**config.mk**
```make
export PLATFORM = asap7
export DESIGN_NAME = character_buffer_writer
export DESIGN_NICKNAME = d
export VERILOG_FILES = /design/src/rtl/keyboard_pkg.sv /design/src/rtl/byte_lane_update.sv /design/src/rtl/character_buffer_writer.sv
export SDC_FILE = /design/constraint.sdc
export NUM_CORES = 1
export LEC_CHECK = 0
export BUFFER_PORTS_ARGS = -buffer_cell BUFx2_ASAP7_75t_R
export CAP_MARGIN = 20
export CORE_MARGIN = 1
export CORE_UTILIZATION = 60
export CORNER = WC
export CTS_CLUSTER_DIAMETER = 5
export DETAILED_ROUTE_END_ITERATION = 10
export PLACE_DENSITY = 0.88
export SYNTH_ARGS = -nofsm -noshare
export SYNTH_HDL_FRONTEND = slang
export SYNTH_SLANG_ARGS = --single-unit
```
**constraint.sdc**
```tcl
# times in ps, capacitances in fF
create_clock -name clock -period 1200 [get_ports clock]
set_input_delay 60 -clock clock [delete_from_list [all_inputs] [get_ports clock]]
set_output_delay 60 -clock clock [all_outputs]
set_load 1 [all_outputs]
```
**src/rtl/keyboard_pkg.sv**
```systemverilog
// Shared definitions for the keyboard-to-registerfile character path:
// writer state encoding, registerfile address range and the backspace code.
package keyboard_pkg;

  typedef enum logic [1:0] {
    ST_IDLE  = 2'd0,
    ST_WRITE = 2'd1,
    ST_FETCH = 2'd2,
    ST_CLEAR = 2'd3
  } state_e;

  localparam int         WORD_BYTES     = 8;
  localparam logic [7:0] BACKSPACE_CODE = 8'h08;
  localparam logic [4:0] FIRST_ADDR     = 5'd1;
  localparam logic [4:0] LAST_ADDR      = 5'd31;
  localparam logic [2:0] LAST_LANE      = 3'd7;

endpackage

```
**src/rtl/byte_lane_update.sv**
```systemverilog
// Combinational byte-lane replacement: returns word_i with lane lane_i set to
// value_i. Lane 0 is bits [7:0]. Used for inserting a character and for erasing
// one (value 0).
module byte_lane_update
  import keyboard_pkg::*;
(
  input  logic [WORD_BYTES*8-1:0] word_i,
  input  logic [2:0]              lane_i,
  input  logic [7:0]              value_i,
  output logic [WORD_BYTES*8-1:0] word_o
);

  logic [5:0] shift_s;

  assign shift_s = {lane_i, 3'b000};
  assign word_o  = (word_i & ~(64'h0000_0000_0000_00FF << shift_s))
                 | ({56'd0, value_i} << shift_s);

endmodule

```
**src/rtl/character_buffer_writer.sv**
```systemverilog
// Packs decoded keyboard bytes eight per 64-bit word into registerfile entries
// 1..31, rewriting the current word after every accepted byte. Handles
// backspace (refetching the previous word across a word boundary) and a bulk
// clear sweep that zeroes every writable entry.
module character_buffer_writer
  import keyboard_pkg::*;
(
  input  logic        clock,
  input  logic        reset,
  input  logic [7:0]  char_in,
  input  logic        char_valid,
  output logic        char_ready,
  input  logic        clear,
  output logic [63:0] data_out,
  output logic [4:0]  address,
  output logic        write,
  output logic [4:0]  select_b,
  input  logic [63:0] rf_out_b,
  output logic [4:0]  cursor_addr,
  output logic [2:0]  cursor_byte,
  output logic        full,
  output logic        overflow
);

  state_e      state_q;
  logic [63:0] word_q;
  logic [4:0]  cur_addr_q;
  logic [2:0]  cur_byte_q;
  logic        full_q;
  logic        overflow_q;
  logic        write_q;
  logic [63:0] data_out_q;
  logic [4:0]  address_q;
  logic [4:0]  select_b_q;
  logic        advance_q;

  logic        is_bs_s;
  logic [2:0]  lane_s;
  logic [7:0]  value_s;
  logic [63:0] lane_word_s;
  logic [63:0] fetched_s;

  assign is_bs_s   = (char_in == BACKSPACE_CODE);
  // The refetched word loses its last character, which sits in lane 7.
  assign fetched_s = {8'd0, rf_out_b[55:0]};

  // Pick the lane to modify: insert at the cursor, erase the slot before it
  // (or the cursor slot itself when the buffer is full and the cursor held).
  always_comb begin
    lane_s  = cur_byte_q;
    value_s = char_in;
    if (is_bs_s) begin
      value_s = 8'd0;
      if (full_q) begin
        lane_s = cur_byte_q;
      end else begin
        lane_s = cur_byte_q - 3'd1;
      end
    end else begin
      lane_s  = cur_byte_q;
      value_s = char_in;
    end
  end

  byte_lane_update u_lane (
    .word_i  (word_q),
    .lane_i  (lane_s),
    .value_i (value_s),
    .word_o  (lane_word_s)
  );

  // Writer FSM: all outputs registered; write pulses for exactly the cycles
  // spent in WRITE and CLEAR.
  always_ff @(posedge clock or negedge reset) begin
    if (!reset) begin
      state_q    <= ST_IDLE;
      word_q     <= 64'd0;
      cur_addr_q <= FIRST_ADDR;
      cur_byte_q <= 3'd0;
      full_q     <= 1'b0;
      overflow_q <= 1'b0;
      write_q    <= 1'b0;
      data_out_q <= 64'd0;
      address_q  <= FIRST_ADDR;
      select_b_q <= 5'd0;
      advance_q  <= 1'b0;
    end else begin
      write_q    <= 1'b0;
      overflow_q <= 1'b0;
      case (state_q)
        ST_IDLE: begin
          if (clear) begin
            state_q    <= ST_CLEAR;
            write_q    <= 1'b1;
            address_q  <= FIRST_ADDR;
            data_out_q <= 64'd0;
          end else if (char_valid) begin
            if (!is_bs_s) begin
              if (full_q) begin
                overflow_q <= 1'b1;
              end else begin
                word_q     <= lane_word_s;
                data_out_q <= lane_word_s;
                address_q  <= cur_addr_q;
                write_q    <= 1'b1;
                advance_q  <= 1'b1;
                state_q    <= ST_WRITE;
              end
            end else if (full_q || (cur_byte_q != 3'd0)) begin
              // Erase within the current word; a full buffer keeps its cursor.
              if (!full_q) begin
                cur_byte_q <= cur_byte_q - 3'd1;
              end
              full_q     <= 1'b0;
              word_q     <= lane_word_s;
              data_out_q <= lane_word_s;
              address_q  <= cur_addr_q;
              write_q    <= 1'b1;
              advance_q  <= 1'b0;
              state_q    <= ST_WRITE;
            end else if (cur_addr_q > FIRST_ADDR) begin
              select_b_q <= cur_addr_q - 5'd1;
              state_q    <= ST_FETCH;
            end else begin
              state_q <= ST_IDLE;
            end
          end else begin
            state_q <= ST_IDLE;
          end
        end
        ST_WRITE: begin
          if (advance_q) begin
            if (cur_byte_q != LAST_LANE) begin
              cur_byte_q <= cur_byte_q + 3'd1;
            end else if (cur_addr_q != LAST_ADDR) begin
              cur_addr_q <= cur_addr_q + 5'd1;
              cur_byte_q <= 3'd0;
              word_q     <= 64'd0;
            end else begin
              full_q <= 1'b1;
            end
          end
          advance_q <= 1'b0;
          state_q   <= ST_IDLE;
        end
        ST_FETCH: begin
          word_q     <= fetched_s;
          data_out_q <= fetched_s;
          address_q  <= cur_addr_q - 5'd1;
          cur_addr_q <= cur_addr_q - 5'd1;
          cur_byte_q <= LAST_LANE;
          advance_q  <= 1'b0;
          write_q    <= 1'b1;
          state_q    <= ST_WRITE;
        end
        ST_CLEAR: begin
          if (address_q == LAST_ADDR) begin
            word_q     <= 64'd0;
            cur_addr_q <= FIRST_ADDR;
            cur_byte_q <= 3'd0;
            full_q     <= 1'b0;
            state_q    <= ST_IDLE;
          end else begin
            address_q <= address_q + 5'd1;
            write_q   <= 1'b1;
          end
        end
        default: begin
          state_q <= ST_IDLE;
        end
      endcase
    end
  end

  assign char_ready  = (state_q == ST_IDLE);
  assign data_out    = data_out_q;
  assign address     = address_q;
  assign write       = write_q;
  assign select_b    = select_b_q;
  assign cursor_addr = cur_addr_q;
  assign cursor_byte = cur_byte_q;
  assign full        = full_q;
  assign overflow    = overflow_q;

endmodule

```
==> impl_metrics.toml, run 1 <==
[run_status]
outcome = "completed"

[setup_path]
crit_fanout = 28
cpPeakStageDelay_ps = 175
reg2reg_setup_slack_ps = 424
setup.worst_path.class = "reg2reg"
worstSetupStartpointType = "register"
crit_top_cell = "AND4x1"
endpoint_kind = "register"
crit_chain = "AND4x1, OR5x1, OA211x2, NOR2x2, BUFx2, AND4x1, AOI21x1"
worstPathArrival_ps = 889
required_ps = 1313
slowest_stage = "DFFASRHQNx1"

[clock_tree]
clk_pin_slew_ps = 23
cts-root-buf = "BUFx4"
clock_latency_ps = 126
cts_tree = "built"
htreeDepth = 4
cts_sinks = 152
cts_buffers = 17
clk_path_buf_depth = 2

[flow_run]
max_cap_viol_count = 0

[die]
coreArea_um2 = 223
num_rows = 55
io_pins = 162
die_area_um2 = 291
die_h_um = 17.0
start_util = 0.609
die_w_um = 17.0

[finish]
area_delta_synth_final_pct = 18.6
layout_commonest_cell = "BUFx2"
layout_common_cells = "241 x BUFx2, 159 x INVx1, 152 x DFFASRHQNx1, 152 x TIEHIx1, 89 x AO21x1"
drive_above_1_share = 0.322
antennaDiodeCount = 0
fin_nets = 1394

[drt]
wl_per_cell_um = 2.39
vias = 11500
drt_iter0_markers = 429
firstDrtPassIters = 4
ant_nets = 0
via_per_inst = 7.95
drt_wl_total_um = 3450
drc = 0

[place]
place_congestion = 0.616
hpwl_um = 2300
numPortBuffers = 153
post-place-ws_ps = 447

[sta]
max_freq_ghz = 1.29
finalCritPeriodShare = 0.647
maxSlewViolCount = 0
finalHoldViolations = 0
finalSetupViolCount = 0
setup_ws_ps = 424
skew_ps = 7.42
slew_headroom = 0.128
whs_ps = 7.07
setup_tns_ps = 0
min_period_ps = 776
tightest_slew_ps = 279
rsz0062_at_grt = "false"

[logic_synthesis]
synth-seq-cells = 152
synth_cells = 1000
postSynthAreaPerCell_um2 = 0.136
ys_async_sr_fraction = 1.00
synthFlopType = "DFFASRHQNx1"
ys_types = 44
yosysWarnings = 1
netlist_area_um2 = 136
yosysSeqAreaShare = 0.424

[global_routing]
grt_max_degree = 78
grt_usage = 0.144
grt_pass1_wl_um = 5280
grt_pass1_vias = 10300
grt.overflow.total = 0

[power]
combPwrFrac = 0.542
p_leak_nw = 1510
total_power_w = 0.000692
power_density_nw_per_um2 = 4300
p_int_w = 0.000407
peakVddDrop_uv = 1590
switching_share = 0.410
p_clk_frac = 0.158
seq_power_share = 0.300
switchingPower_w = 0.000284

[min_path]
hold_path.class = "in2reg"
-- power by group through the flow --
stage | registers, W | logic, W | clock network [W]
global route | 0.000210 | 0.000390 | 0.000113
floorplan | 0.000199 | 0.000316 | 0
CTS | 0.000207 | 0.000369 | 0.000109
detailed placement | 0.000209 | 0.000365 | 0
global placement | 0.000208 | 0.000360 | 0
finish | 0.000208 | 0.000376 | 0.000109
-- sequential cells by signal, indices dropped and copies added, names as in the netlist --
signal,cells
address,5
advance_q,1
write,1
select_b,5
state_q,2
overflow,1
cursor_addr,5
full,1
data_out,64
word_q,64
cursor_byte,3
-- Yosys cell counts, drive strengths merged (4+ instances only) --
| cell type | number | share of area |
|---|---|---|
| INV | 160 | 0.052 |
| DFFASRHQN | 152 | 0.42 |
| BUF | 95 | 0.057 |
| AO21 | 92 | 0.060 |
| NAND2 | 59 | 0.038 |
| AND2 | 45 | 0.029 |
| AO32 | 45 | 0.039 |
| OR3 | 43 | 0.028 |
| AND4 | 41 | 0.031 |
| AND3 | 39 | 0.025 |
| AO221 | 35 | 0.038 |
| OA22 | 30 | 0.032 |
| OA21 | 28 | 0.021 |
| AOI21 | 26 | 0.022 |
| NOR2 | 24 | 0.016 |
| AO222 | 13 | 0.017 |
| AO22 | 11 | 0.011 |
| OAI21 | 10 | 0.0086 |
| OA211 | 9 | 0.0077 |
| AOI211 | 7 | 0.0090 |
| XNOR2 | 7 | 0.0084 |
| OR2 | 6 | 0.0045 |
| OR4 | 5 | 0.0038 |
| OR5 | 4 | 0.0034 |
-- worst max-delay path: cells and delay by family (launching register included) --
family | cells | cell delay [ps]
buffers and inverters | 1 | 127
AO/OA/AOI/OAI | 2 | 109
flip-flops | 1 | 175
AND/OR/NAND/NOR | 4 | 342
-- cell type report --
type / count / area (um2)
clock buffers: 24 / 4.48
clock inverters: 8 / 0.714
fillers: 1075 / 61.8
inverters: 160 / 7.01
multi-input cells: 592 / 63.4
flip-flops and latches: 152 / 57.6
well taps: 110 / 3.21
tie cells: 152 / 6.65
repair buffers: 243 / 18.0
-- path summary, 6_finish.rpt --
path | from | to | depth (start not counted)
hold reg to reg | data_out[59] | data_out[59] | 1
setup / recovery | cursor_byte[0] | data_out[9] | 7
min in group asynchronous | reset | data_out[0] | 4
max in group asynchronous | reset | address[0] | 4
hold / removal | rf_out_b[25] | word_q[25] | 3
setup reg to reg | cursor_byte[0] | data_out[9] | 7
-- what timing repair did --
| action | CTS | global route |
|---|---|---|
| hold buffers | 68 | 12 |
| setup buffers | 0 | 0 |
| endpoints found under the hold margin | 147 | 16 |
-- cells by family after synthesis --
logic type | share of synthesized area
buffers and inverters | 0.109
other | 0.000322
AND/OR/NAND/NOR | 0.184
AO/OA/AOI/OAI | 0.273
flip-flops | 0.424
XOR/XNOR | 0.00955
-- metal layers --
metal	part of all wire	vias up	global-route usage	wire length, um
M1	-	4012	-	-
M3	0.51	1225	0.302	1740
M2	0.28	6069	0.322	968
M5	0.037	6	0.0379	126
M4	0.18	149	0.0416	607
M6	0.00087	0	0	3
M7	0	-	0	0
-- metrics by stage --
step                cells  cell area, um2   util
finish               1441             161  0.723
global route         1441             161  0.723
CTS                  1429             160  0.719
detailed placement   1329             150  0.673
global placement     1329             150  0.673
floorplan            1151             142      -
Note: power is estimated with default switching activity, not from simulation.
==> run 2, diff against run 1 <==
--- a/config.mk
+++ b/config.mk
@@ -8,11 +8,11 @@
 export BUFFER_PORTS_ARGS = -buffer_cell BUFx2_ASAP7_75t_R
 export CAP_MARGIN = 20
 export CORE_MARGIN = 1
-export CORE_UTILIZATION = 60
+export CORE_UTILIZATION = 58
 export CORNER = WC
 export CTS_CLUSTER_DIAMETER = 5
 export DETAILED_ROUTE_END_ITERATION = 10
-export PLACE_DENSITY = 0.88
+export PLACE_DENSITY = 0.85
 export SYNTH_ARGS = -nofsm -noshare
 export SYNTH_HDL_FRONTEND = slang
 export SYNTH_SLANG_ARGS = --single-unit
==> constraint.sdc (replaced) <==
# times in ps, capacitances in fF
create_clock -name clock -period 770 [get_ports clock]
set_input_delay 38.5 -clock clock [delete_from_list [all_inputs] [get_ports clock]]
set_output_delay 38.5 -clock clock [all_outputs]
set_load 1 [all_outputs]
==> run 2 against run 1 <==
Global-route usage shrank 0.38 points. Count of clock-buffer cells in the layout grew 1. Register-to-register slack lost 320 ps. Critical path depth shrank 1. Combinational power grew 59%. Total power grew 56%. Routed wire length grew 1.3%. Clock power grew 50%. Worst setup slack lost 320 ps. Largest cell class unchanged.
==> impl_metrics.toml, run 2 (same netlist as run 1, synthesis figures left out) <==
[min_path]
hold_path.class = "in2reg"
min_from = "rf_out_b[10]"
min_path_cells = 4
min_to = "word_q[10]"

[setup_path]
setup.worst_path.class = "reg2reg"
required_ps = 861
reg2reg_setup_slack_ps = 109
worstSetupStartpointType = "register"
r2r_cells = 6
r2r-start = "full"
endpoint_kind = "register"
r2r-end = "word_q[4]"
worstPathArrival_ps = 752
crit_fanout = 39

[die]
die_area_um2 = 299
die_h_um = 17.3
io_pins = 162
die_w_um = 17.3
start_util = 0.590
coreArea_um2 = 230
num_rows = 56

[finish]
fin_nets = 1445
area_delta_synth_final_pct = 21.2
drive_above_1_share = 0.344
design_area_um2 = 165
layout_common_cells = "288 x BUFx2, 159 x INVx1, 152 x DFFASRHQNx1, 152 x TIEHIx1, 89 x AO21x1"
antennaDiodeCount = 0
layout_commonest_cell = "BUFx2"
instances_no_fill = 1488

[drt]
via_per_inst = 7.76
firstDrtPassIters = 4
drc = 0
drt_iter0_markers = 480
wl_per_cell_um = 2.35
ant_nets = 0
vias = 11600
drt_wl_total_um = 3500

[clock_tree]
cts_tree = "built"
cts_sinks = 152
clk_path_buf_depth = 2
cts_buffers = 17
clk_pin_slew_ps = 21
cts-root-buf = "BUFx4"
clock_latency_ps = 126
htreeDepth = 4

[run_status]
outcome = "completed"

[sta]
finalHoldViolations = 0
rsz0062_at_grt = "false"
setup_ws_ps = 109
finalSetupViolCount = 0
slew_headroom = 0.121
skew_ps = 8.75
setup_tns_ps = 0
finalCritPeriodShare = 0.858
maxSlewViolCount = 0
max_freq_ghz = 1.51
tightest_slew_ps = 281
min_period_ps = 661

[place]
place_area_um2 = 151
dp.cells = 1341
hpwl_um = 2330
place_congestion = 0.616
numPortBuffers = 153
post-place-ws_ps = 134

[power]
peakVddDrop_uv = 2700
combPwrFrac = 0.555
power_density_nw_per_um2 = 6540
seq_power_share = 0.294
switching_share = 0.403
p_leak_nw = 1560
switchingPower_w = 0.000434
p_int_w = 0.000642
p_clk_frac = 0.152

[global_routing]
grt_pass1_vias = 10300
grt_max_degree = 73
grt_pass1_wl_um = 5400
grt_usage = 0.140
grt.overflow.total = 0

[flow_run]
max_cap_viol_count = 0
## run 2: cell count changes in the layout (fill, tap and decap cells not counted)
cell / change
BUFx10: +2
BUFx2: +47
BUFx3: +2
BUFx6f: +2
BUFx8: -1
INVx3: -3
INVx4: -1
INVx5: -2
INVx6: -1
## run 2: per-stage QoR
step                utilization  hold WS (ps)  total power [W]
global placement          0.656          71.7         0.000890
finish                    0.715          2.04          0.00108
detailed placement        0.656          72.8         0.000898
global route              0.715         0.266          0.00111
CTS                       0.713        0.0843          0.00107
floorplan                     -         -4.34         0.000802
## run 2: power by group through the flow
stage | Clock, W | Combinational [W] | Sequential, W
after floorplan | 0 | 0.000493 | 0.000309
after global placement | 0 | 0.000572 | 0.000318
after detailed placement | 0 | 0.000578 | 0.000319
after CTS | 0.000163 | 0.000589 | 0.000316
after global routing | 0.000169 | 0.000621 | 0.000320
final | 0.000163 | 0.000598 | 0.000316
## run 2: cell type report
cell class / count / area [um2]
clock buffer: 25 / 4.71
clock inverter: 1 / 0.0875
inverter: 160 / 7.01
multi-input combinational: 592 / 63.4
tie: 152 / 6.65
fill: 1110 / 65.6
sequential: 152 / 57.6
timing repair buffer: 294 / 21.9
tap: 112 / 3.27
## run 2: critical path, cell delays in order (launching register included)
cell,delay [ps]
DFFASRHQNx1,134
INVx1,60
OR5x1,102
XNOR2x2,122
NAND2x1,71
AO21x1,74
AO22x2,53
## run 2: layer usage
metal / up-vias / wire length, um / track usage
M3: 1223 / 1770 / 0.292
M5: 0 / 116 / 0.0350
M2: 6060 / 1030 / 0.323
M1: 4109 / - / -
M6: 0 / 0 / 0
M7: - / 0 / 0
M4: 160 / 585 / 0.0359
## run 2: worst max-delay path by stage
stage | from | endpoint | slack (ps) | cells after the start
after detailed placement | full | word_q[1] | 134 | 6
after CTS | full | word_q[4] | 125 | 6
after global placement | full | word_q[5] | 142 | 6
after floorplan | state_q[0] | word_q[56] | 219 | 10
after global routing | full | word_q[1] | 102 | 6
final | full | word_q[4] | 109 | 6
## run 2: what timing repair did
action | CTS | global route
hold buffers | 113 | 8
endpoints found under the hold margin | 192 | 8
endpoints found under the setup margin | 0 | 0
setup buffers | 0 | 0
==> run 3, diff against run 2 <==
--- a/config.mk
+++ b/config.mk
@@ -12,7 +12,7 @@
 export CORNER = WC
 export CTS_CLUSTER_DIAMETER = 5
 export DETAILED_ROUTE_END_ITERATION = 10
-export PLACE_DENSITY = 0.85
+export PLACE_DENSITY = 0.83
 export SYNTH_ARGS = -nofsm -noshare
 export SYNTH_HDL_FRONTEND = slang
 export SYNTH_SLANG_ARGS = --single-unit
==> run 3 against run 2 <==
Final area grew 0.85%. Combinational power about the same. First-iteration DRC count rose by 5.6%. Fmax grew 3.9%. Largest cell class unchanged.
==> impl_metrics.toml, run 3 (same netlist as run 1, synthesis figures left out) <==
[setup_path]
setup.worst_path.class = "reg2reg"
worstPathArrival_ps = 748
crit_chain = "AND4x1, OR5x1, OA211x2, NOR2x2, BUFx2, AND4x1, AOI21x1"
crit_top_cell = "AND4x1"
r2r-end = "data_out[24]"
worstSetupStartpointType = "register"
r2r_cells = 7
slowest_stage = "DFFASRHQNx1"
cpPeakStageDelay_ps = 144
endpoint_kind = "register"
worst-path-buf-inv = 1
r2r-start = "cursor_byte[0]"
reg2reg_setup_slack_ps = 134
crit_family = "simple AND/OR/NAND/NOR gates"
cp-startpoint = "cursor_byte[0]"
required_ps = 882
crit_fanout = 28

[drt]
drt_iter0_markers = 507
drc = 0
wl_per_cell_um = 2.34
via_per_inst = 7.79
vias = 11800
drt_wl_total_um = 3560
firstDrtPassIters = 4
ant_nets = 0

[global_routing]
grt_pass1_wl_um = 5430
grt_max_degree = 72
grt_usage = 0.141
grt.overflow.total = 0
grt_pass1_vias = 10400

[sta]
skew_ps = 10.6
max_freq_ghz = 1.57
finalHoldViolations = 0
slew_headroom = 0.150
finalSetupViolCount = 0
rsz0062_at_grt = "false"
finalCritPeriodShare = 0.826
setup_tns_ps = 0
maxSlewViolCount = 0
tightest_slew_ps = 272
min_period_ps = 636

[die]
num_rows = 56
start_util = 0.590
coreArea_um2 = 230
die_area_um2 = 299
die_h_um = 17.3
die_w_um = 17.3
io_pins = 162

[min_path]
min_to = "data_out[2]"
min_from = "rf_out_b[2]"
hold_path.class = "in2reg"
min_path_cells = 4

[clock_tree]
clk_pin_slew_ps = 25
cts_tree = "built"
cts_buffers = 17
cts_sinks = 152
clk_path_buf_depth = 2
htreeDepth = 4
clock_latency_ps = 129
cts-root-buf = "BUFx4"

[power]
power_density_nw_per_um2 = 6460
p_leak_nw = 1570
peakVddDrop_uv = 2580

[finish]
drive_above_1_share = 0.358
antennaDiodeCount = 0
area_delta_synth_final_pct = 22.2
layout_commonest_cell = "BUFx2"
layout_common_cells = "318 x BUFx2, 159 x INVx1, 152 x DFFASRHQNx1, 152 x TIEHIx1, 89 x AO21x1"
fin_nets = 1470
instances_no_fill = 1517

[place]
dp.cells = 1346
place_congestion = 0.616
numPortBuffers = 153
hpwl_um = 2320

[flow_run]
max_cap_viol_count = 0

[run_status]
outcome = "completed"
-- run 3: what timing repair did --
item | CTS | global route
hold buffers | 120 | 21
setup buffers | 0 | 0
endpoints found under the hold margin | 185 | 25
-- run 3: worst max-delay path by stage --
| stage | end | slack (ps) | cells after the start |
|---|---|---|---|
| floorplan | word_q[56] | 219 | 10 |
| global placement | data_out[29] | 154 | 7 |
| detailed placement | data_out[29] | 152 | 7 |
| CTS | word_q[13] | 144 | 6 |
| global route | word_q[13] | 120 | 6 |
| finish | data_out[24] | 134 | 7 |
-- run 3: per-stage QoR --
stage / setup WS [ps] / cell area (um2) / power (W) / util / hold slack [ps]
floorplan: 219 / 142 / 0.000802 / - / -4.34
global placement: 154 / 151 / 0.000893 / 0.657 / 65.7
detailed placement: 152 / 151 / 0.000900 / 0.657 / 64.8
CTS: 144 / 165 / 0.00106 / 0.715 / 0.127
global route: 120 / 166 / 0.00110 / 0.721 / 0.298
finish: 134 / 166 / 0.00107 / 0.721 / 3.49
-- run 3: area by class of cell --
type	instances	area, um2
clock buffers	23	3.91
clock inverters	7	0.583
fillers	1111	64.2
inverters	160	7.01
multi-input cells	592	63.4
flip-flops and latches	152	57.6
well taps	112	3.27
tie cells	152	6.65
repair buffers	319	23.6
-- run 3: where the power goes --
part           internal [W]  switching [W]  leakage [nW]  total, W
logic              0.000272       0.000328          1150  0.000601
clock network     0.0000835      0.0000699          86.8  0.000153
registers          0.000273      0.0000446           334  0.000318
total              0.000629       0.000442          1570   0.00107
-- run 3: metal layers --
metal	GRT usage	vias to the layer above	wire, um
M2	0.313	6247	1040
M6	0	0	0
M3	0.299	1253	1830
M5	0.0311	0	108
M4	0.0448	154	574
M1	-	4162	-
M7	0	-	0
-- run 3: tightest hold or removal path, delay by kind of cell --
| kind | cells | cell delay [ps] |
|---|---|---|
| compound gates | 2 | 67 |
| buf+inv | 2 | 51 |
